This design was run with modified .lib files in place of the original ASAP7 PDK's. Gate delays, capacitances and power were changed (see the excerpt below), so these are not the results of the original ASAP7. The PDK's .lef, .gds and wire RC files are unchanged.

--- config.mk ---
export PLATFORM = asap7
export DESIGN_NAME = alu_exec_unit
export DESIGN_NICKNAME = d
export VERILOG_FILES = /design/src/rtl/alu_pkg.sv /design/src/rtl/shift_add_multiplier.sv /design/src/rtl/alu_exec_unit.sv
export SDC_FILE = /design/constraint.sdc
export NUM_CORES = 1
export LEC_CHECK = 0
export ABC_AREA = 0
export BC_NLDM_LIB_FILES = /design/modified/asap7sc7p5t_AO_RVT_FF_nldm_211120.lib /design/modified/asap7sc7p5t_INVBUF_RVT_FF_nldm_220122.lib /design/modified/asap7sc7p5t_OA_RVT_FF_nldm_211120.lib /design/modified/asap7sc7p5t_SIMPLE_RVT_FF_nldm_211120.lib /design/modified/asap7sc7p5t_SEQ_RVT_FF_nldm_220123.lib
export BUFFER_PORTS_ARGS = -buffer_cell BUFx3_ASAP7_75t_R
export CAP_MARGIN = 20
export CORE_UTILIZATION = 30
export CORNER = BC
export CTS_CLUSTER_DIAMETER = 40
export DETAILED_ROUTE_END_ITERATION = 10
export PLACE_DENSITY = 0.54
export RECOVER_POWER = 25
export SLEW_MARGIN = 10
export SYNTH_ARGS = -nofsm -noshare
export SYNTH_HDL_FRONTEND = slang
export SYNTH_SLANG_ARGS = --single-unit
--- constraint.sdc ---
# times in ps, capacitances in fF
create_clock -name CLK -period 1876 [get_ports CLK]
set_input_delay 187.6 -clock CLK [delete_from_list [all_inputs] [get_ports CLK]]
set_output_delay 187.6 -clock CLK [all_outputs]
set_load 10 [all_outputs]
--- src/rtl/alu_pkg.sv ---
// Shared opcode constants and FSM state encoding for the execute-stage ALU.
package alu_pkg;

    // Alu_Control encodings produced by the ALU decoder
    localparam logic [2:0] ALU_AND = 3'b000;
    localparam logic [2:0] ALU_OR  = 3'b001;
    localparam logic [2:0] ALU_ADD = 3'b010;
    localparam logic [2:0] ALU_SUB = 3'b100;
    localparam logic [2:0] ALU_SLT = 3'b110;
    localparam logic [2:0] ALU_MUL = 3'b101;

    // Control FSM states of the execute unit
    typedef enum logic [1:0] {
        IDLE    = 2'd0,
        MUL_RUN = 2'd1,
        DONE    = 2'd2
    } alu_state_t;

endpackage

--- src/rtl/shift_add_multiplier.sv ---
// Iterative shift-add multiplier: one partial-product step per cycle for WIDTH cycles.
// Produces the low WIDTH bits of the product, which are the same for signed and unsigned operands.
module shift_add_multiplier #(
    parameter int WIDTH = 32
) (
    input  logic             CLK,
    input  logic             RST,
    input  logic             load,
    input  logic [WIDTH-1:0] SrcA,
    input  logic [WIDTH-1:0] SrcB,
    output logic             busy,
    output logic             last,
    output logic [WIDTH-1:0] product
);
    localparam int CNT_W = $clog2(WIDTH) + 1;

    logic [WIDTH-1:0] r_acc;
    logic [WIDTH-1:0] r_mcand;
    logic [WIDTH-1:0] r_mplier;
    logic [CNT_W-1:0] r_count;
    logic [WIDTH-1:0] w_addend;
    logic [WIDTH-1:0] w_acc_next;

    assign w_addend   = r_mplier[0] ? r_mcand : '0;
    assign w_acc_next = r_acc + w_addend;

    // product is the accumulator including the current step, so the final
    // value is available in the same cycle the last iteration runs
    assign product = w_acc_next;
    assign busy    = (r_count != '0);
    assign last    = (r_count == CNT_W'(1));

    // Load operands on request, then shift-add once per cycle until the count expires
    always_ff @(posedge CLK or posedge RST) begin
        if (RST) begin
            r_acc    <= '0;
            r_mcand  <= '0;
            r_mplier <= '0;
            r_count  <= '0;
        end else if (load) begin
            r_acc    <= '0;
            r_mcand  <= SrcA;
            r_mplier <= SrcB;
            r_count  <= CNT_W'(WIDTH);
        end else if (r_count != '0) begin
            r_acc    <= w_acc_next;
            r_mcand  <= r_mcand << 1;
            r_mplier <= r_mplier >> 1;
            r_count  <= r_count - CNT_W'(1);
        end
    end

endmodule

--- src/rtl/alu_exec_unit.sv ---
// Execute-stage ALU: single-cycle logic/arith ops plus a WIDTH-cycle iterative multiply.
// Busy/Stall let the hazard unit freeze the pipeline while a multiply is in flight.
module alu_exec_unit
    import alu_pkg::*;
#(
    parameter int WIDTH = 32
) (
    input  logic             CLK,
    input  logic             RST,
    input  logic             Start,
    input  logic [2:0]       Alu_Control,
    input  logic [WIDTH-1:0] SrcA,
    input  logic [WIDTH-1:0] SrcB,
    output logic [WIDTH-1:0] Alu_Result,
    output logic             Zero,
    output logic             Busy,
    output logic             Done,
    output logic             Stall
);
    alu_state_t       r_state;
    alu_state_t       w_state_next;
    logic [WIDTH-1:0] r_result;
    logic             r_zero;
    logic [WIDTH-1:0] w_alu_result;
    logic             w_accept;
    logic             w_take;
    logic             w_is_mul;
    logic             w_load_mul;
    logic             w_mul_busy;
    logic             w_mul_last;
    logic [WIDTH-1:0] w_mul_product;

    assign w_accept   = (r_state == IDLE) || (r_state == DONE);
    assign w_take     = w_accept & Start;
    assign w_is_mul   = (Alu_Control == ALU_MUL);
    assign w_load_mul = w_take & w_is_mul;

    shift_add_multiplier #(
        .WIDTH (WIDTH)
    ) u_mul (
        .CLK     (CLK),
        .RST     (RST),
        .load    (w_load_mul),
        .SrcA    (SrcA),
        .SrcB    (SrcB),
        .busy    (w_mul_busy),
        .last    (w_mul_last),
        .product (w_mul_product)
    );

    // Single-cycle datapath; reserved codes evaluate to zero
    always_comb begin
        w_alu_result = '0;
        case (Alu_Control)
            ALU_AND: w_alu_result = SrcA & SrcB;
            ALU_OR:  w_alu_result = SrcA | SrcB;
            ALU_ADD: w_alu_result = SrcA + SrcB;
            ALU_SUB: w_alu_result = SrcA - SrcB;
            ALU_SLT: w_alu_result = {{(WIDTH-1){1'b0}}, ($signed(SrcA) < $signed(SrcB))};
            default: w_alu_result = '0;
        endcase
    end

    // Next-state logic: DONE accepts a new op exactly like IDLE does
    always_comb begin
        w_state_next = r_state;
        case (r_state)
            IDLE: begin
                if (Start) w_state_next = w_is_mul ? MUL_RUN : DONE;
            end
            MUL_RUN: begin
                if (w_mul_last) w_state_next = DONE;
            end
            DONE: begin
                if (Start) w_state_next = w_is_mul ? MUL_RUN : DONE;
                else       w_state_next = IDLE;
            end
            default: w_state_next = IDLE;
        endcase
    end

    // State register
    always_ff @(posedge CLK or posedge RST) begin
        if (RST) r_state <= IDLE;
        else     r_state <= w_state_next;
    end

    // Result/Zero registers update only when an op completes
    always_ff @(posedge CLK or posedge RST) begin
        if (RST) begin
            r_result <= '0;
            r_zero   <= 1'b1;
        end else if (w_take && !w_is_mul) begin
            r_result <= w_alu_result;
            r_zero   <= (w_alu_result == '0);
        end else if ((r_state == MUL_RUN) && w_mul_last) begin
            r_result <= w_mul_product;
            r_zero   <= (w_mul_product == '0);
        end
    end

    assign Alu_Result = r_result;
    assign Zero       = r_zero;
    assign Busy       = (r_state == MUL_RUN) & w_mul_busy;
    assign Done       = (r_state == DONE);
    assign Stall      = Busy | w_load_mul;

endmodule

--- asap7_excerpts/config.mk ---
# Some lines of asap7/config.mk
# The design's config.mk overrides what is set with ?=.
export DONT_USE_CELLS          = *x1p*_ASAP7* *xp*_ASAP7*
export DONT_USE_CELLS          += SDF* ICG*
export MIN_ROUTING_LAYER       ?= M2
export MIN_CLK_ROUTING_LAYER   ?= M4
export MAX_ROUTING_LAYER       ?= M7
--- asap7_excerpts/tech.lef ---
# Some lines of asap7/lef/asap7_tech_1x_201209.lef
LAYER M2
  TYPE ROUTING ;
  DIRECTION HORIZONTAL ;
  WIDTH 0.018 ;
  PITCH 0.045 0.036 ;
END M2
LAYER M3
  TYPE ROUTING ;
  DIRECTION VERTICAL ;
  PITCH 0.036 ;
  WIDTH 0.018 ;
END M3
LAYER M4
  TYPE ROUTING ;
  DIRECTION HORIZONTAL ;
  PITCH 0.048 ;
  WIDTH 0.024 ;
END M4
LAYER M5
  TYPE ROUTING ;
  DIRECTION VERTICAL ;
  PITCH 0.048 ;
  WIDTH 0.024 ;
END M5
LAYER M6
  TYPE ROUTING ;
  DIRECTION HORIZONTAL ;
  PITCH 0.064 ;
  WIDTH 0.032 ;
END M6
LAYER M7
  TYPE ROUTING ;
  DIRECTION VERTICAL ;
  PITCH 0.064 ;
  WIDTH 0.032 ;
  TYPE ROUTING ;
  DIRECTION VERTICAL ;
END M7
# Some lines of asap7/lef/asap7sc7p5t_28_R_1x_220121a.lef
SITE asap7sc7p5t
  CLASS CORE ;
  SIZE 0.054 BY 0.270 ;
END asap7sc7p5t
--- asap7_excerpts/setRC.tcl ---
# Some lines of asap7/setRC.tcl
# kohm/um and fF/um, for estimates until the routed wires are extracted.
set_layer_rc -layer M2 -resistance 4.62311E-02 -capacitance 1.84542E-01
set_layer_rc -layer M3 -resistance 3.63251E-02 -capacitance 1.53955E-01
set_layer_rc -layer M4 -resistance 2.03083E-02 -capacitance 1.89434E-01
set_layer_rc -layer M5 -resistance 1.93005E-02 -capacitance 1.71593E-01
set_layer_rc -layer M6 -resistance 1.18619E-02 -capacitance 1.76146E-01
set_layer_rc -layer M7 -resistance 1.25311E-02 -capacitance 1.47030E-01
set_wire_rc -signal -resistance 3.23151E-02 -capacitance 1.73323E-01
set_wire_rc -clock -resistance 5.13971E-02 -capacitance 1.44549E-01
--- asap7_excerpts/modified/cells.lib ---
/* Modified .lib (not the original ASAP7 values) */
/* Excerpt of the modified library that the flow read. Cells: for some kinds of gate, the type with
   the most instances after synthesis of run 1. Some cells of the worst setup path after synthesis
   of run 1 are included. Delay tables are given for some arcs of that path, cut to the rows and
   columns near its slews and loads. Where several tables fit an arc's edges, the slowest sets its
   delay; tables that set no delay on this path are left out. The other tables are samples, cut to
   their first index points. All files have the units and conditions of the first. Everything else
   is left out. */
/* /design/modified/asap7sc7p5t_AO_RVT_FF_nldm_211120.lib (modified) */
library (asap7sc7p5t_AO_RVT_FF_nldm_211120) {
  delay_model : table_lookup;
  capacitive_load_unit (1,ff);
  leakage_power_unit : "1pW";
  time_unit : "1ps";
  voltage_unit : "1V";
  nom_voltage : 0.77;
  lu_table_template (delay_template_7x7_x1) {
    variable_1 : input_net_transition;
    variable_2 : total_output_net_capacitance;
  }
  power_lut_template (power_template_7x7_x1) {
    variable_1 : input_transition_time;
    variable_2 : total_output_net_capacitance;
  }
  cell (AO21x1_ASAP7_75t_R) {
    area : 0.08748;
    leakage_power () {
      value : 65.6121;
    }
    pin (Y) {
      direction : output;
      function : "(A1 * A2) + (B)";
      internal_power () {
        related_pin : "B";
        when : "(!A1 * !A2)";
        rise_power (power_template_7x7_x1) {
          index_1 ("5, 10");
          index_2 ("0.72, 1.44, 2.88");
          values ( \
            "0.220477, 0.230849, 0.239844", \
            "0.20989, 0.218425, 0.227735" \
          );
        }
      }
    }
    pin (A1) {
      direction : input;
      capacitance : 0.626208;
    }
    pin (A2) {
      direction : input;
      capacitance : 0.640515;
    }
    pin (B) {
      direction : input;
      capacitance : 0.640808;
    }
  }
  cell (AOI21x1_ASAP7_75t_R) {
    area : 0.11664;
    pin (Y) {
      direction : output;
      function : "(!A1 * !B) + (!A2 * !B)";
      timing () {
        related_pin : "B";
        timing_sense : negative_unate;
        timing_type : combinational;
        when : "(A1 * !A2)";
        cell_fall (delay_template_7x7_x1) {
          index_1 ("40, 80, 160");
          index_2 ("0.36, 0.72");
          values ( \
            "12.975, 15.3443", \
            "16.6049, 19.6131", \
            "20.8733, 24.7739" \
          );
        }
      }
    }
    pin (A1) {
      direction : input;
      capacitance : 1.25219;
    }
    pin (A2) {
      direction : input;
      capacitance : 1.10067;
    }
    pin (B) {
      direction : input;
      capacitance : 1.25404;
    }
  }
}
/* /design/modified/asap7sc7p5t_INVBUF_RVT_FF_nldm_220122.lib (modified) */
library (asap7sc7p5t_INVBUF_RVT_FF_nldm_211120) {
  lu_table_template (delay_template_7x7_x1) {
    variable_1 : input_net_transition;
    variable_2 : total_output_net_capacitance;
  }
  cell (BUFx2_ASAP7_75t_R) {
    area : 0.0729;
    leakage_power () {
      value : 105.244;
    }
    pin (Y) {
      direction : output;
      function : "A";
      timing () {
        related_pin : "A";
        timing_sense : positive_unate;
        timing_type : combinational;
        cell_rise (delay_template_7x7_x1) {
          index_1 ("5, 10, 20");
          index_2 ("5.76, 11.52, 23.04");
          values ( \
            "23.6737, 33.2185, 51.982", \
            "25.5662, 35.1092, 53.8676", \
            "28.8969, 38.4386, 57.2103" \
          );
        }
      }
    }
    pin (A) {
      direction : input;
      capacitance : 0.727073;
    }
  }
  cell (INVx1_ASAP7_75t_R) {
    area : 0.04374;
    leakage_power () {
      value : 31.6377;
    }
    pin (Y) {
      direction : output;
      function : "!A";
      timing () {
        related_pin : "A";
        timing_sense : negative_unate;
        timing_type : combinational;
        cell_fall (delay_template_7x7_x1) {
          index_1 ("5, 10");
          index_2 ("0.72, 1.44");
          values ( \
            "5.58534, 7.59076", \
            "7.03341, 9.44468" \
          );
        }
      }
    }
    pin (A) {
      direction : input;
      capacitance : 0.799948;
    }
  }
}
/* /design/modified/asap7sc7p5t_OA_RVT_FF_nldm_211120.lib (modified) */
library (asap7sc7p5t_OA_RVT_FF_nldm_211120) {
  lu_table_template (delay_template_7x7_x1) {
    variable_1 : input_net_transition;
    variable_2 : total_output_net_capacitance;
  }
  cell (OA211x2_ASAP7_75t_R) {
    area : 0.11664;
    leakage_power () {
      value : 91.1921;
    }
    pin (Y) {
      direction : output;
      function : "(A1 * B * C) + (A2 * B * C)";
      timing () {
        related_pin : "C";
        timing_sense : positive_unate;
        timing_type : combinational;
        when : "(A1 * A2 * B)";
        cell_fall (delay_template_7x7_x1) {
          index_1 ("5, 10, 20");
          index_2 ("1.44, 2.88");
          values ( \
            "26.058, 28.8462", \
            "27.5238, 30.3248", \
            "30.6732, 33.4789" \
          );
        }
      }
    }
    pin (A1) {
      direction : input;
      capacitance : 0.514108;
    }
    pin (A2) {
      direction : input;
      capacitance : 0.541898;
    }
    pin (B) {
      direction : input;
      capacitance : 0.415166;
    }
    pin (C) {
      direction : input;
      capacitance : 0.424898;
    }
  }
}
/* /design/modified/asap7sc7p5t_SIMPLE_RVT_FF_nldm_211120.lib (modified) */
library (asap7sc7p5t_SIMPLE_RVT_FF_nldm_250407) {
  lu_table_template (delay_template_7x7) {
    variable_1 : input_net_transition;
    variable_2 : total_output_net_capacitance;
  }
  power_lut_template (power_template_7x7) {
    variable_1 : input_transition_time;
    variable_2 : total_output_net_capacitance;
  }
  cell (AND2x2_ASAP7_75t_R) {
    area : 0.08748;
    cell_leakage_power : 52.092;
    leakage_power () {
      value : 52.092;
    }
    pin (Y) {
      direction : output;
      function : "(A * B)";
      timing () {
        related_pin : "B";
        timing_sense : positive_unate;
        timing_type : combinational;
        cell_rise (delay_template_7x7) {
          index_1 ("10, 20, 40");
          index_2 ("1.44, 2.88");
          values ( \
            "26.2521, 30.353", \
            "30.6254, 34.724", \
            "36.408, 40.5895" \
          );
        }
      }
    }
    pin (A) {
      direction : input;
      capacitance : 0.492008;
    }
    pin (B) {
      direction : input;
      capacitance : 0.502;
    }
  }
  cell (FAx1_ASAP7_75t_R) {
    area : 0.20412;
    pin (CON) {
      direction : output;
      function : "(!A * !B) + (!A * !CI) + (!B * !CI)";
      timing () {
        related_pin : "CI";
        timing_sense : negative_unate;
        timing_type : combinational;
        when : "(!A * B)";
        cell_rise (delay_template_7x7) {
          index_1 ("5, 10");
          index_2 ("0.72, 1.44");
          values ( \
            "12.8011, 16.4891", \
            "14.1552, 17.8671" \
          );
        }
      }
    }
    pin (SN) {
      direction : output;
      function : "(A * B * !CI) + (A * !B * CI) + (!A * B * CI) + (!A * !B * !CI)";
    }
    pin (A) {
      direction : input;
      capacitance : 1.85938;
    }
    pin (B) {
      direction : input;
      capacitance : 2.0402;
    }
    pin (CI) {
      direction : input;
      capacitance : 1.50267;
    }
  }
  cell (MAJx2_ASAP7_75t_R) {
    area : 0.13122;
    cell_leakage_power : 153.564;
    leakage_power () {
      value : 153.564;
    }
    pin (Y) {
      direction : output;
      function : "(A * B) + (A * C) + (B * C)";
    }
    pin (A) {
      direction : input;
      capacitance : 0.600681;
    }
    pin (B) {
      direction : input;
      capacitance : 1.13814;
    }
    pin (C) {
      direction : input;
      capacitance : 0.980125;
    }
  }
  cell (NAND2x1_ASAP7_75t_R) {
    area : 0.08748;
    cell_leakage_power : 45.2741;
    leakage_power () {
      value : 45.2741;
    }
    pin (Y) {
      direction : output;
      function : "(!A) + (!B)";
      timing () {
        related_pin : "A";
        timing_sense : negative_unate;
        timing_type : combinational;
        cell_rise (delay_template_7x7) {
          index_1 ("5, 10, 20");
          index_2 ("0.72, 1.44");
          values ( \
            "9.84877, 12.3916", \
            "11.9304, 14.4884", \
            "15.6138, 18.6574" \
          );
        }
      }
    }
    pin (A) {
      direction : input;
      capacitance : 1.39188;
    }
    pin (B) {
      direction : input;
      capacitance : 1.39391;
    }
  }
  cell (NOR2x1_ASAP7_75t_R) {
    area : 0.08748;
    cell_leakage_power : 33.0285;
    leakage_power () {
      value : 33.0285;
    }
    pin (Y) {
      direction : output;
      function : "(!A * !B)";
    }
    pin (A) {
      direction : input;
      capacitance : 1.26375;
    }
    pin (B) {
      direction : input;
      capacitance : 1.28086;
    }
  }
  cell (NOR3x1_ASAP7_75t_R) {
    area : 0.16038;
    pin (Y) {
      direction : output;
      function : "(!A * !B * !C)";
      timing () {
        related_pin : "C";
        timing_sense : negative_unate;
        timing_type : combinational;
        cell_rise (delay_template_7x7) {
          index_1 ("5, 10, 20");
          index_2 ("0.72, 1.44, 2.88");
          values ( \
            "9.49388, 11.5948, 15.7235", \
            "10.7355, 12.8575, 17.0042", \
            "12.3835, 14.7266, 19.0971" \
          );
        }
      }
    }
    pin (A) {
      direction : input;
      capacitance : 1.66487;
    }
    pin (B) {
      direction : input;
      capacitance : 1.61993;
    }
    pin (C) {
      direction : input;
      capacitance : 1.57435;
    }
  }
  cell (OR3x1_ASAP7_75t_R) {
    area : 0.08748;
    cell_leakage_power : 74.9909;
    leakage_power () {
      value : 74.9909;
    }
    pin (Y) {
      direction : output;
      function : "(A) + (B) + (C)";
      timing () {
        related_pin : "A";
        timing_sense : positive_unate;
        timing_type : combinational;
        cell_fall (delay_template_7x7) {
          index_1 ("5, 10");
          index_2 ("0.72, 1.44");
          values ( \
            "19.799, 22.6199", \
            "21.1537, 23.9639" \
          );
        }
      }
    }
    pin (A) {
      direction : input;
      capacitance : 0.653695;
    }
    pin (B) {
      direction : input;
      capacitance : 0.613187;
    }
    pin (C) {
      direction : input;
      capacitance : 0.646268;
    }
  }
  cell (TIEHIx1_ASAP7_75t_R) {
    area : 0.04374;
    cell_leakage_power : 0.726471;
    leakage_power () {
      value : 0.726471;
    }
    pin (H) {
      direction : output;
      function : "1";
    }
  }
  cell (XNOR2x2_ASAP7_75t_R) {
    area : 0.16038;
    cell_leakage_power : 87.9881;
    leakage_power () {
      value : 87.9881;
    }
    pin (Y) {
      direction : output;
      function : "(A * B) + (!A * !B)";
      timing () {
        related_pin : "B";
        timing_sense : non_unate;
        timing_type : combinational;
        cell_rise (delay_template_7x7) {
          index_1 ("10, 20, 40");
          index_2 ("2.88, 5.76");
          values ( \
            "34.3402, 40.1558", \
            "38.1052, 43.9253", \
            "43.2589, 49.082" \
          );
        }
      }
      internal_power () {
        related_pin : "B";
        rise_power (power_template_7x7) {
          index_1 ("5, 10, 20");
          index_2 ("1.44, 2.88");
          values ( \
            "2.20377, 2.23855", \
            "2.18271, 2.21541", \
            "2.16995, 2.2033" \
          );
        }
      }
    }
    pin (A) {
      direction : input;
      capacitance : 0.963194;
    }
    pin (B) {
      direction : input;
      capacitance : 0.902763;
    }
  }
}
/* /design/modified/asap7sc7p5t_SEQ_RVT_FF_nldm_220123.lib (modified) */
library (asap7sc7p5t_SEQ_RVT_FF_nldm_220123) {
  lu_table_template (delay_template_7x7) {
    variable_1 : input_net_transition;
    variable_2 : total_output_net_capacitance;
  }
  power_lut_template (passive_power_template_7x1) {
    variable_1 : input_transition_time;
  }
  cell (DFFASRHQNx1_ASAP7_75t_R) {
    area : 0.37908;
    leakage_power () {
      value : 183.044;
    }
    pin (QN) {
      direction : output;
      function : "IQN";
      timing () {
        related_pin : "CLK";
        timing_sense : non_unate;
        timing_type : rising_edge;
        cell_rise (delay_template_7x7) {
          index_1 ("5, 10, 20");
          index_2 ("0.72, 1.44");
          values ( \
            "39.53, 43.3091", \
            "41.1511, 44.9411", \
            "44.0485, 47.8388" \
          );
        }
      }
    }
    pin (CLK) {
      direction : input;
      capacitance : 0.664161;
      internal_power () {
        when : "(!D * !RESETN * !SETN * !QN)";
        rise_power (passive_power_template_7x1) {
          index_1 ("5, 10, 20");
          values ( \
            "0.317775, 0.313177, 0.308723" \
          );
        }
      }
    }
    pin (D) {
      direction : input;
      capacitance : 0.822926;
    }
    pin (RESETN) {
      direction : input;
      capacitance : 1.05984;
    }
    pin (SETN) {
      direction : input;
      capacitance : 1.53709;
    }
    ff (IQN,IQNN) {
      clear : "!SETN";
      clocked_on : "CLK";
      next_state : "!D";
      preset : "!RESETN";
    }
  }
}
Results with the modified .lib:
; After elaboration in Yosys (flattened, before gate mapping)
; Index checks and enable logic that the tools add are counted.
[op_classes]
n_lt_le_gt_ge = 1
addsub = 4
n_mux = 19
eq_ne = 10
bitwise = 6
n_reduce_logical = 12
[op_table]
columns = op, count
row1 = $mux W32, 9
row2 = $pmux W32 S5, 1
row3 = $add A32 B32 Y32, 2
row4 = $logic_not A32 Y1, 2
row5 = $and A32 B32 Y32, 1
row6 = $lt A32 B32 Y1, 1
row7 = $or A32 B32 Y32, 1
row8 = $sub A32 B32 Y32, 1
row9 = $mux W6, 2
row10 = $eq A3 B3 Y1 const B, 3
row11 = $mux W2, 4
row12 = $eq A6 B1 Y1 const B, 1
row13 = $pmux W2 S3, 1
row14 = $reduce_bool A6 Y1, 1
row15 = $sub A6 B1 Y6 const B, 1
row16 = $ne A2 B2 Y1 const B, 2
row17 = $reduce_bool A2 Y1, 2
row18 = $and A1 B1 Y1, 3
row19 = $eq A3 B1 Y1 const B, 1
row20 = $eq A3 B2 Y1 const B, 1
row21 = $logic_not A3 Y1, 1
row22 = $eq A2 B1 Y1 const B, 1
row23 = $eq A2 B2 Y1 const B, 1
row24 = $logic_and A1 B1 Y1, 2
row25 = 6 further kinds, 7
[totals]
reg_bits = 137
elab_cells = 59

; Logic depth before layout (Yosys ltp)
; Gate-level depths: netlist of run 1.
[logic_depth]
ltp_word = 5
mapped_depth = 22
depth_no_buf = 21

; Modules after synthesis
; Synthesis of run 1 repeated with hierarchy kept, for this count alone.
[hier_totals]
hier_cells = 2104
area_unflattened_um2 = 257.512
[modules_own_cells]
columns = module, area_per_inst_um2, cells_per_inst, n_inst, seq_area_each_um2
row1 = shift_add_multiplier, 142.709, 1099, 1, 38.666
row2 = alu_exec_unit, 114.803, 1005, 1, 13.268

; Worst setup path after synthesis of run 1
; OpenSTA, ideal clock, no wires.
[synth_path]
path_kind = input port to flip-flop
from = input SrcA[16]
to = register r_zero (netlist: Zero)
slack_ps = 1100.6
cell_stages = 22
t_arrival_ps = 759.5
n_path_buf = 1
cell_sequence = BUFx2 -> XNOR2x2 -> AND2x2 -> AO32x1 -> AOI21x1 -> OA21x2 -> OA21x2 -> OR3x1 -> OA211x2 -> MAJx2 -> MAJx2 -> FAx1 -> AND2x2 -> OA33x2 -> INVx1 -> OR4x1 -> NOR3x1 -> AND5x1 -> AND4x1 -> AND4x1 -> AND5x1 -> OA31x2
[synth_via]
elab_chain_cells = 4
[synth_lines]
columns = item, line_no
row1 = from (decl), alu_exec_unit.sv:12  ; input logic [WIDTH-1:0] SrcA,
row2 = "$sub A32 B32 Y32, or another cell as far along", alu_exec_unit.sv:58  ; ALU_SUB: w_alu_result = SrcA - SrcB;
row3 = $pmux W32 S5 *, alu_exec_unit.sv:54  ; case (Alu_Control)
row4 = $logic_not A32 Y1 *, alu_exec_unit.sv:95  ; r_zero <= (w_alu_result == '0);
row5 = $mux W1 *, alu_exec_unit.sv:93  ; end else if (w_take && !w_is_mul) begin
row6 = to (signal assigned), alu_exec_unit.sv:95
row7 = to (signal assigned), alu_exec_unit.sv:98  ; r_zero <= (w_mul_product == '0);
row8 = to (decl), alu_exec_unit.sv:23  ; logic r_zero;
; Mark *: on every way between the ends. The rest lies on a longest branch, timed or not.
; A chain may end at the register's enable or synchronous reset.

; Worst setup path after layout of run 1
; Ends and elaborated chain as after synthesis.

; Use of the excerpt's cells after synthesis of run 1
[synth_cells_by_type]
columns = lib_cell, count, total_area_um2
row1 = INVx1, 191, 8.354
row2 = AO21x1, 180, 15.746
row3 = AND2x2, 144, 12.597
row4 = DFFASRHQNx1, 137, 51.934
row5 = XNOR2x2, 124, 19.887
row6 = NAND2x1, 111, 9.710
row7 = BUFx2, 109, 7.946
row8 = MAJx2, 88, 11.547
row9 = OA211x2, 84, 9.798
row10 = NOR2x1, 72, 6.299
row11 = OR3x1, 54, 4.724
row12 = AOI21x1, 25, 2.916
row13 = NOR3x1, 7, 1.123
row14 = FAx1, 4, 0.816
row15 = TIEHIx1, 1, 0.044
row16 = types not in the excerpt (38), 537, 66.470
row17 = total, 1868, 229.912

; Worst setup path after synthesis of run 1, arc by arc
; OpenSTA, ideal clock, no wires.
[synth_path_start]
path_kind = input port to flip-flop
port_arrival_ps = 187.6
[synth_path_arcs]
columns = lib_cell, pins, edges, input_slew_ps, load_cap_fF, cell_delay_ps
row1 = BUFx2, A->Y, rise->rise, 0.0, 8.70, 26.7
row2 = XNOR2x2, B->Y, rise->rise, 35.1, 2.99, 42.2
row3 = AND2x2, B->Y, rise->rise, 19.9, 1.56, 30.9
row4 = AO32x1, A3->Y, rise->rise, 14.8, 3.88, 41.8
row5 = AOI21x1, B->Y, rise->fall, 41.1, 0.62, 14.8
row6 = OA21x2, A2->Y, fall->fall, 20.0, 0.60, 19.1
row7 = OA21x2, B->Y, fall->fall, 5.9, 2.06, 13.2
row8 = OR3x1, A->Y, fall->fall, 9.2, 0.42, 19.8
row9 = OA211x2, C->Y, fall->fall, 7.8, 1.94, 27.8
row10 = MAJx2, C->Y, fall->fall, 12.0, 0.98, 19.5
row11 = MAJx2, C->Y, fall->fall, 7.3, 1.50, 19.2
row12 = FAx1, CI->CON, fall->rise, 8.5, 0.50, 12.6
row13 = AND2x2, B->Y, rise->rise, 22.6, 0.58, 28.9
row14 = OA33x2, B1->Y, rise->rise, 10.6, 0.80, 19.1
row15 = INVx1, A->Y, rise->fall, 7.5, 1.23, 7.9
row16 = OR4x1, A->Y, fall->fall, 9.7, 1.57, 28.6
row17 = NOR3x1, C->Y, fall->rise, 15.8, 0.49, 11.0
row18 = AND5x1, E->Y, rise->rise, 14.4, 0.53, 49.0
row19 = AND4x1, C->Y, rise->rise, 19.2, 0.53, 37.0
row20 = AND4x1, B->Y, rise->rise, 15.8, 0.49, 35.2
row21 = AND5x1, A->Y, rise->rise, 14.9, 0.92, 45.4
row22 = OA31x2, A2->Y, rise->rise, 22.7, 0.82, 22.3
[synth_path_end]
t_arrival_ps = 759.5
required_ps = 1860.2
slack_ps = 1100.6

Results with the modified .lib:
==> metrics, run 1 <==
outcome=complete, but fails checks; failing checks=max-slew violations; total gr overflow=0; DR vias/cell=8.170; initial DRC count=508; Layout area overhead=9.347%; total power=1.308 mW; post-synth cell types=53; Worst setup EP type=flip-flop; antenna-violating nets left=0; TritonCTS clock tree=done; slowest CP cell=AND5x1; CTS sink cnt=137; Syn Area/Cell=0.1231 sq um; end-of-flow core utilization=0.3302; Tmin final=735.7 ps; Crit Path Category=in -> reg; Final Setup Violations=0; fraction of layout cells with a size suffix above 1=0.4028; top cells by area, synth=DFFASRHQNx1 23%, XNOR2x2 8.6%, AO21x1 6.8%, AND2x2 5.5%, MAJx2 5.0%; post-synthesis sequential area ratio=0.2259; Worst Clk Skew=8.063 ps; Via Count=18650; post-cts resize count=0; final period utilization=0.3922; Critical Path Max Stage Delay=53 ps; full die area=881.1 sq um; CTS Hold Bufs=0; final worst slack=1140 ps; Placeable Area=761.4 sq um; fin. max-slew vios=70; Buf/Inv on CP=2; largest net degree at the start of global routing=111; CP Cell Sequence=BUFx3 > XNOR2x2 > AND2x2 > AO32x1 > AOI21x1 > OA21x2 > OA21x2 > OR3x1 > OA211x2 > MAJx2 > MAJx2 > FAx1 > AND2x2 > OA33x2 > INVx1 > OR4x1 > NOR3x1 > AND5x1 > AND4x1 > AND4x1 > AND5x1 > OA31x2; drt first pass iters=6; Worst Setup SP=SrcA[16]; PortBufs=105; DRC=0; setup_tns=0 ps; crit path DAT=798 ps; top-area cell type share of the netlist area=0.2259; dpl cell area=243.7 sq um; Clock transition at path regs=14 ps; n_diodes=0; startpoint types=input port; RSZ-0062 raised after global routing=false; fmax=1359 MHz; post-synthesis register bit count=137; CP top delay family=simple AND/OR/NAND/NOR gates; design area=251.4 sq um; number of global-route vias before repair=15990; DP Worst Slack=1067 ps; DR WL/cell=2.887 microns; Worst Min Path Start=u_mul.r_mplier[31]; ys flop type=DFFASRHQNx1; first-pass GRT wire length=9.636 mm; hold slack=47.91 ps; Netlist Area Pre-Place=229.9 sq um; Root Buffer=BUFx8; Gate Count Post-Synth=1868; Placement Rows=102; commonest non-fill, non-tap cell in the layout=INVx1; chip height=29.68 microns; number of I/O pins=106; commonest cells after routing, fill and taps aside=191 x INVx1, 180 x AO21x1, 144 x AND2x2; Worst slew margin=-0.1503; ys async rst share=1.000; origin of the critical flop-to-flop path=u_mul.r_mplier[0]; H-tree depth=4; post-CTS setup repair buffer count=0; LEAKAGE=127.0 nW; drt total wl=6.587 mm; PwrDens=5202 nW/um^2; HPWL after DPL=5.012 mm; NumNets Final=2087; peak supply drop=1.294 mV; Hold Crit Class=reg -> reg; Initial Utilization=0.3019; worst slew pin tran=368.1 ps; Synth area leader=DFFASRHQNx1; chip width=29.68 microns; clock tree buffer depth=2; Routability Congestion=0.5927; Worst Path Required=1938 ps; Yosys warnings=1; placed cells=2247; max_cap viols=0; CP Max Fanout=10; Num CTS Buffers=17; final hold violations=0; Final Non-Filler Cells=2282; Total GRT Usage=0.08807; clock latency on the worst-skew pair=86 ps
[sequential cells by signal (all words and copies together) (netlist names)]
| register | flops |
|---|---|
| Zero | 1 |
| u_mul.r_count | 6 |
| u_mul.r_acc | 32 |
| Alu_Result | 32 |
| u_mul.r_mcand | 32 |
| r_state | 2 |
| u_mul.r_mplier | 32 |
[Yosys cell counts, types with 54 or more instances]
| cell type | number |
|---|---|
| XNOR2x2 | 124 |
| NOR2x1 | 72 |
| INVx1 | 191 |
| AND3x1 | 60 |
| NAND2x1 | 111 |
| OR3x1 | 54 |
| OA21x2 | 75 |
| OA211x2 | 84 |
| BUFx2 | 109 |
| AO21x1 | 180 |
| DFFASRHQNx1 | 137 |
| XOR2x2 | 56 |
| AND2x2 | 144 |
| MAJx2 | 88 |
[report_power, final]
group	internal, mW	switching [mW]
Clock	0.114	0.0696
Sequential	0.166	0.0873
Combinational	0.534	0.337
Total	0.814	0.494
[path summary, 6_finish.rpt]
path,endpoint,slack [ps],cells after the start
worst min-delay path,u_mul.r_mplier[31],48,1
max in group asynchronous,Zero,1366,4
worst min register to register,u_mul.r_mplier[31],48,1
worst max register to register,Zero,1175,14
min in group asynchronous,u_mul.r_mcand[25],116,2
worst max-delay path,Zero,1140,22
[logic make-up after synthesis]
family	after synthesis	share of synthesized area
buffers and inverters	320	0.08009
and+or+nand+nor	582	0.2317
AOI/OAI and AO/OA	553	0.2805
xor gates and xnor gates	183	0.1278
other	1	0.0001902
DFF	137	0.2259
adders and majority gates	92	0.05378
[final cells by class]
class	instances	area [sq um]
Sequential cell	137	51.93
Inverter	192	8.413
Clock buffer	22	6.444
Tie cell	137	5.992
Timing Repair Buffer	118	10.67
Tap cell	256	7.465
Fill cell	3656	510.0
Clock inverter	10	0.7873
Multi-Input combinational cell	1410	159.7
[metal layers]
| layer | track usage | routed length [microns] |
|---|---|---|
| M3 | 0.1765 | 3233 |
| M5 | 0.01726 | 132 |
| M6 | 0 | 0 |
| M7 | 0 | 0 |
| M2 | 0.2112 | 2614 |
| M4 | 0.02353 | 607 |
(Power assumes the default switching activity.)
==> run 2, diff against run 1 <==
==> constraint.sdc (replaced) <==
# times in ps, capacitances in fF
create_clock -name CLK -period 765 [get_ports CLK]
set_input_delay 76.5 -clock CLK [delete_from_list [all_inputs] [get_ports CLK]]
set_output_delay 76.5 -clock CLK [all_outputs]
set_load 10 [all_outputs]
Results with the modified .lib:
==> run 2 against run 1 <==
The flow finishes with violations (max-capacitance violations, max-slew violations). Worst hold slack lost 32 ps. Register-to-register slack lost 1100 ps. Via count shrank 0.80%. Clock skew grew 1.2 ps. Non-clock buffer count grew 1. Total power grew 140%. Highest routed layer unchanged.
==> metrics, run 2 (synthesized netlist as in run 1, its figures left out) <==
outcome=complete, but fails checks; failing checks=max-capacitance violations, max-slew violations; fraction of layout cells with a size suffix above 1=0.4031 (about the same); Layout area overhead=9.138%; largest net degree at the start of global routing=109 (-1.8%); wire length on M3=3.223 mm (-0.31%); R2R Path End=Zero; Via Count=18500 (-0.80%); Switching Fraction=0.3791 (+0.001749); total gr overflow=0 (unchanged); combinational share of power=0.669 (+0.004); Root Buffer=BUFx8; Worst Path Required=832 ps (-1106 ps); fin. max-slew vios=57 (-19%); DR vias/cell=8.101 (-0.85%); Final Setup Violations=0 (unchanged); antenna-violating nets left=0 (unchanged); DRC=0 (unchanged); number of I/O pins=106 (unchanged); commonest cells after routing, fill and taps aside=191 x INVx1, 180 x AO21x1, 144 x AND2x2; NumNets Final=2088 (+0.048%); Sequential Power Share=0.195 (about the same); worst slew pin tran=591.6 ps (+223.5 ps); first-pass GRT wire length=9.687 mm (+0.53%); RSZ-0062 raised after global routing=false; CTS Hold Bufs=0 (unchanged); post-CTS setup repair buffer count=0 (unchanged); Worst Min Path Start=SrcB[3]; H-tree depth=4 (unchanged); Routability Congestion=0.5933 (+0.10%); Initial Utilization=0.3019 (unchanged); flop2flop setup slack=109 ps (-1066 ps); crit path DAT=723 ps (-75 ps); FF/Latch Area=51.93 sq um (unchanged); Tmin final=655.7 ps; design area=250.9 sq um (-0.19%); multi-input logic area=159.7 sq um (unchanged); full die area=881.1 sq um (unchanged); CP Max Fanout=108 (+98); CTS sink cnt=137 (unchanged); TritonCTS clock tree=done; Clock transition at path regs=14 ps (about the same); startpoint types=flip-flop; dpl cell area=244.1 sq um (+0.17%); DRT M2 WL=2.635 mm (+0.80%); PortBufs=105 (unchanged); Worst setup EP type=flip-flop; hold slack=16.00 ps (-31.91 ps); Worst Clk Skew=9.239 ps (+1.177 ps); Hold Path End=u_mul.r_mplier[3]; drt total wl=6.593 mm (about the same); M4 WL=610 microns (+0.49%); initial DRC count=531 (+4.5%); Placeable Area=761.4 sq um (unchanged); n_diodes=0 (unchanged); Worst slew margin=-0.8489 (-0.6986); final period utilization=0.8571; Int Pwr=1.984 mW (+140%); chip width=29.68 microns (unchanged); commonest non-fill, non-tap cell in the layout=INVx1; hold depth=2 (+1); LEAKAGE=126.4 nW (-0.50%); Hold Crit Class=in -> reg; chip height=29.68 microns (unchanged); HPWL after DPL=5.064 mm (+1.0%); peak supply drop=3.312 mV (+160%); Clk pwr share=0.136 (-0.005); Num CTS Buffers=17 (unchanged); final hold violations=0 (unchanged); Placement Rows=102 (unchanged); post-cts resize count=0 (unchanged); Total GRT Usage=0.08859 (+0.0005162); setup_tns=0 ps (unchanged); Final Non-Filler Cells=2283 (+0.044%); Crit Path Category=reg -> reg; drt first pass iters=4 (-2); PwrDens=12730 nW/um^2 (+140%); Sw Pwr=1.211 mW (+150%); Fill cells=3647 (-0.25%); number of global-route vias before repair=16100 (+0.71%); placed cells=2251 (+0.18%); fmax=1525 MHz; Worst R2R Path Depth=14 (unchanged); origin of the critical flop-to-flop path=u_mul.r_mplier[0]; max_cap viols=1 (+1); clock latency on the worst-skew pair=88 ps (+2 ps); clock tree buffer depth=2 (unchanged); DR WL/cell=2.888 microns (about the same)
-- run 2: cell types whose count changed in the layout (fill, tap and decap cells not counted) --
cell    previous run  this run
BUFx2              6         3
BUFx24             3         1
BUFx3            112       114
BUFx6f             1         3
INVx3              8        10
-- run 2: worst max-delay path, stage by stage (launching register included) --
cell and delay, ps:
DFFASRHQNx1 54, BUFx6f 40, INVx1 38, BUFx3 37
AND5x1 68, OR3x1 30, AOI21x1 14, AO21x1 27
OA211x2 30, NAND2x1 15, AND4x1 54, AND2x2 36
AND5x1 51, AND5x1 54, OA31x2 22
-- run 2: metal layers --
metal	part of all wire	track usage	vias up
M3	0.49	0.1789	1047
M6	0	0	0
M2	0.40	0.2109	10610
M7	0	0	-
M4	0.093	0.02444	104
M1	-	-	6737
M5	0.019	0.01640	0
-- run 2: final cells by class --
class | count | area share
Inverter | 192 | 0.03353
Tie cell | 137 | 0.02388
Timing Repair Buffer | 119 | 0.04207
Clock inverter | 12 | 0.003719
Multi-Input combinational cell | 1410 | 0.6364
Sequential cell | 137 | 0.2070
Tap cell | 256 | 0.02975
Clock buffer | 20 | 0.02365
-- run 2: stage by stage --
stage          utilization  total power, mW  worst slack [ps]
3_3_place_gp        0.3206            2.735             71.04
6_report            0.3295            3.195             109.3
4_1_cts             0.3296            3.183             124.3
5_1_grt             0.3295            3.286             103.9
2_1_floorplan            -            2.553             15.87
3_5_place_dp        0.3206            2.744             66.22
-- run 2: worst max-delay path by stage --
stage	from	end	slack (ps)	cells past startpoint
floorplan	u_mul.r_mplier[0]	Zero	16	20
global placement	SrcA[16]	Zero	71	22
detailed placement	SrcA[16]	Zero	66	22
CTS	u_mul.r_mcand[0]	Zero	124	14
global route	u_mul.r_mplier[0]	Zero	104	12
finish	u_mul.r_mplier[0]	Zero	109	14
-- run 2: power by group through the flow --
stage                     registers, mW  clock network [mW]  logic (mW)
after global placement            0.622                   0        2.11
after global routing              0.634               0.448        2.20
after detailed placement          0.625                   0        2.12
after CTS                         0.620               0.438        2.13
final                             0.623               0.434        2.14
after floorplan                   0.525                   0        2.03
==> run 3, diff against run 2 <==
--- a/config.mk
+++ b/config.mk
@@ -9,11 +9,13 @@
 export BC_NLDM_LIB_FILES = /design/modified/asap7sc7p5t_AO_RVT_FF_nldm_211120.lib /design/modified/asap7sc7p5t_INVBUF_RVT_FF_nldm_220122.lib /design/modified/asap7sc7p5t_OA_RVT_FF_nldm_211120.lib /design/modified/asap7sc7p5t_SIMPLE_RVT_FF_nldm_211120.lib /design/modified/asap7sc7p5t_SEQ_RVT_FF_nldm_220123.lib
 export BUFFER_PORTS_ARGS = -buffer_cell BUFx3_ASAP7_75t_R
 export CAP_MARGIN = 20
+export CELL_PAD_IN_SITES_DETAIL_PLACEMENT = 0
+export CELL_PAD_IN_SITES_GLOBAL_PLACEMENT = 2
 export CORE_UTILIZATION = 30
 export CORNER = BC
 export CTS_CLUSTER_DIAMETER = 40
 export DETAILED_ROUTE_END_ITERATION = 10
-export PLACE_DENSITY = 0.54
+export PLACE_DENSITY = 0.72
 export RECOVER_POWER = 25
 export SLEW_MARGIN = 10
 export SYNTH_ARGS = -nofsm -noshare
Results with the modified .lib:
==> run 3 against run 2 <==
The flow finishes with violations (max-slew violations). Fmax up 1.5%. Flip-flop and latch count did not move. Via count increased by 0.78%. Cell count hardly changed. Final area increased by 0.69%. Clock power rose by 16%. Largest cell class unchanged. Utilization up 0.23 points. Setup slack improved by 9.6 ps.
==> metrics, run 3 (synthesized netlist as in run 1, its figures left out) <==
number of I/O pins=106 (unchanged); DP Worst Slack=70.94 ps (+4.718 ps); Root Buffer=BUFx8; Worst Clk Skew=8.256 ps (-0.9834 ps); commonest non-fill, non-tap cell in the layout=INVx1; total gr overflow=0 (unchanged); Via Count=18640 (+0.78%); final period utilization=0.8445 (-0.01260); DRC=0 (unchanged); largest net degree at the start of global routing=76 (-30%); final hold violations=0 (unchanged); peak supply drop=3.690 mV (+11%); H-tree depth=4 (unchanged); Tmin final=646.0 ps (-9.641 ps); chip height=29.68 microns (unchanged); NumNets Final=2089 (+0.048%); startpoint types=flip-flop; Placeable Area=761.4 sq um (unchanged); DR vias/cell=8.161 (+0.73%); CTS sink cnt=137 (unchanged); fraction of layout cells with a size suffix above 1=0.4034 (about the same); max_cap viols=0 (-1); Final Non-Filler Cells=2284 (+0.044%); DR WL/cell=2.944 microns (+1.9%); failing checks=max-slew violations; Hold Crit Class=in -> reg; placed cells=2251 (unchanged); post-cts resize count=0 (unchanged); n_diodes=0 (unchanged); worst slew pin tran=323.1 ps (-268.5 ps); Routability Congestion=0.5900 (-0.56%); Worst setup EP type=flip-flop; Total GRT Usage=0.08962 (+0.001033); total power=3.254 mW (+1.8%); CTS Hold Bufs=0 (unchanged); Final Setup Violations=0 (unchanged); final worst slack=119.0 ps (+9.641 ps); PortBufs=105 (unchanged); Initial Utilization=0.3019 (unchanged); RSZ-0062 raised after global routing=false; setup_tns=0 ps (unchanged); CP Max Fanout=5 (-95%); LEAKAGE=128.1 nW (+1.4%); full die area=881.1 sq um (unchanged); Worst slew margin=-0.009842 (+0.8391); Num CTS Buffers=17 (unchanged); outcome=complete, but fails checks; antenna-violating nets left=0 (unchanged); drt first pass iters=4 (unchanged); design area=252.7 sq um (+0.69%); TritonCTS clock tree=done; chip width=29.68 microns (unchanged); Worst Path Required=833 ps (about the same); fin. max-slew vios=13 (-77%); number of global-route vias before repair=15940 (-1.0%); dpl cell area=244.1 sq um (unchanged); Placement Rows=102 (unchanged); commonest cells after routing, fill and taps aside=191 x INVx1, 180 x AO21x1, 144 x AND2x2; initial DRC count=538 (+1.3%); Crit Path Category=reg -> reg; clock tree buffer depth=2 (unchanged); Layout area overhead=9.893%; Clock transition at path regs=16 ps (about the same); fmax=1548 MHz (+1.5%); drt total wl=6.723 mm (+2.0%); clock latency on the worst-skew pair=87 ps (-2 ps); post-CTS setup repair buffer count=0 (unchanged); PwrDens=12880 nW/um^2 (+1.1%); HPWL after DPL=5.168 mm (+2.0%); first-pass GRT wire length=9.720 mm (+0.34%); crit path DAT=714 ps (-9 ps)
[run 3: cell types whose count changed in the layout (fill, tap and decap cells not counted)]
| cell | change |
|---|---|
| INVx8 | +1 |
| BUFx2 | +1 |
| CKINVDCx5p33 | +2 |
| BUFx24 | +3 |
| INVx3 | -6 |
[run 3: final timing paths]
| path | endpoint | cells after the start | slack [ps] | from |
|---|---|---|---|---|
| setup / recovery | Zero | 14 | 119 | u_mul.r_mcand[0] |
| hold / removal | u_mul.r_mplier[3] | 2 | 16 | SrcB[3] |
| setup reg to reg | Zero | 14 | 119 | u_mul.r_mcand[0] |
| hold reg to reg | u_mul.r_mplier[31] | 1 | 47 | u_mul.r_mplier[31] |
| max in group asynchronous | u_mul.r_mplier[8] | 3 | 504 | RST |
| min in group asynchronous | u_mul.r_mcand[25] | 2 | 62 | RST |
[run 3: area by class of cell]
class                           count  area (sq um)
Tie cell                          137         5.992
Tap cell                          256         7.465
Multi-Input combinational cell   1410         159.7
Clock buffer                       23         7.246
Inverter                          192         8.413
Fill cell                        3691         508.8
Sequential cell                   137         51.93
Timing Repair Buffer              120         10.63
Clock inverter                      9         1.283
[run 3: report_power, final]
group	leakage (nW)	internal (mW)	switching [mW]
registers	14.9	0.407	0.218
clock network	9.52	0.319	0.183
logic	104	1.30	0.825
[run 3: through the flow]
stage / util / hold slack [ps]
6_report: 0.3318 / 16.14
5_1_grt: 0.3318 / 11.39
4_1_cts: 0.3318 / 9.991
3_5_place_dp: 0.3206 / 46.79
3_3_place_gp: 0.3206 / 46.74
2_1_floorplan: - / 40.27
[run 3: worst max-delay path, cell delays in order (launching register included)]
cell         delay, ps
DFFASRHQNx1         65
OR3x2               37
FAx1                23
INVx1               23
AO21x1              29
AO221x1             36
AO32x2              52
AO21x1              36
XOR2x2              38
AND5x1              49
AND5x1              53
AND5x1              54
AND5x1              52
AND5x1              56
OA31x2              23
[run 3: layer usage]
layer  share of wire  vias up  GRT usage  wire length, microns
M5             0.018        0    0.01676                   120
M6                 0        0          0                     0
M1                 -     6740          -                     -
M2              0.42    10800     0.2164                  2813
M4             0.083      112    0.02565                   561
M3              0.48      987     0.1777                  3227
M7                 0        -          0                     0
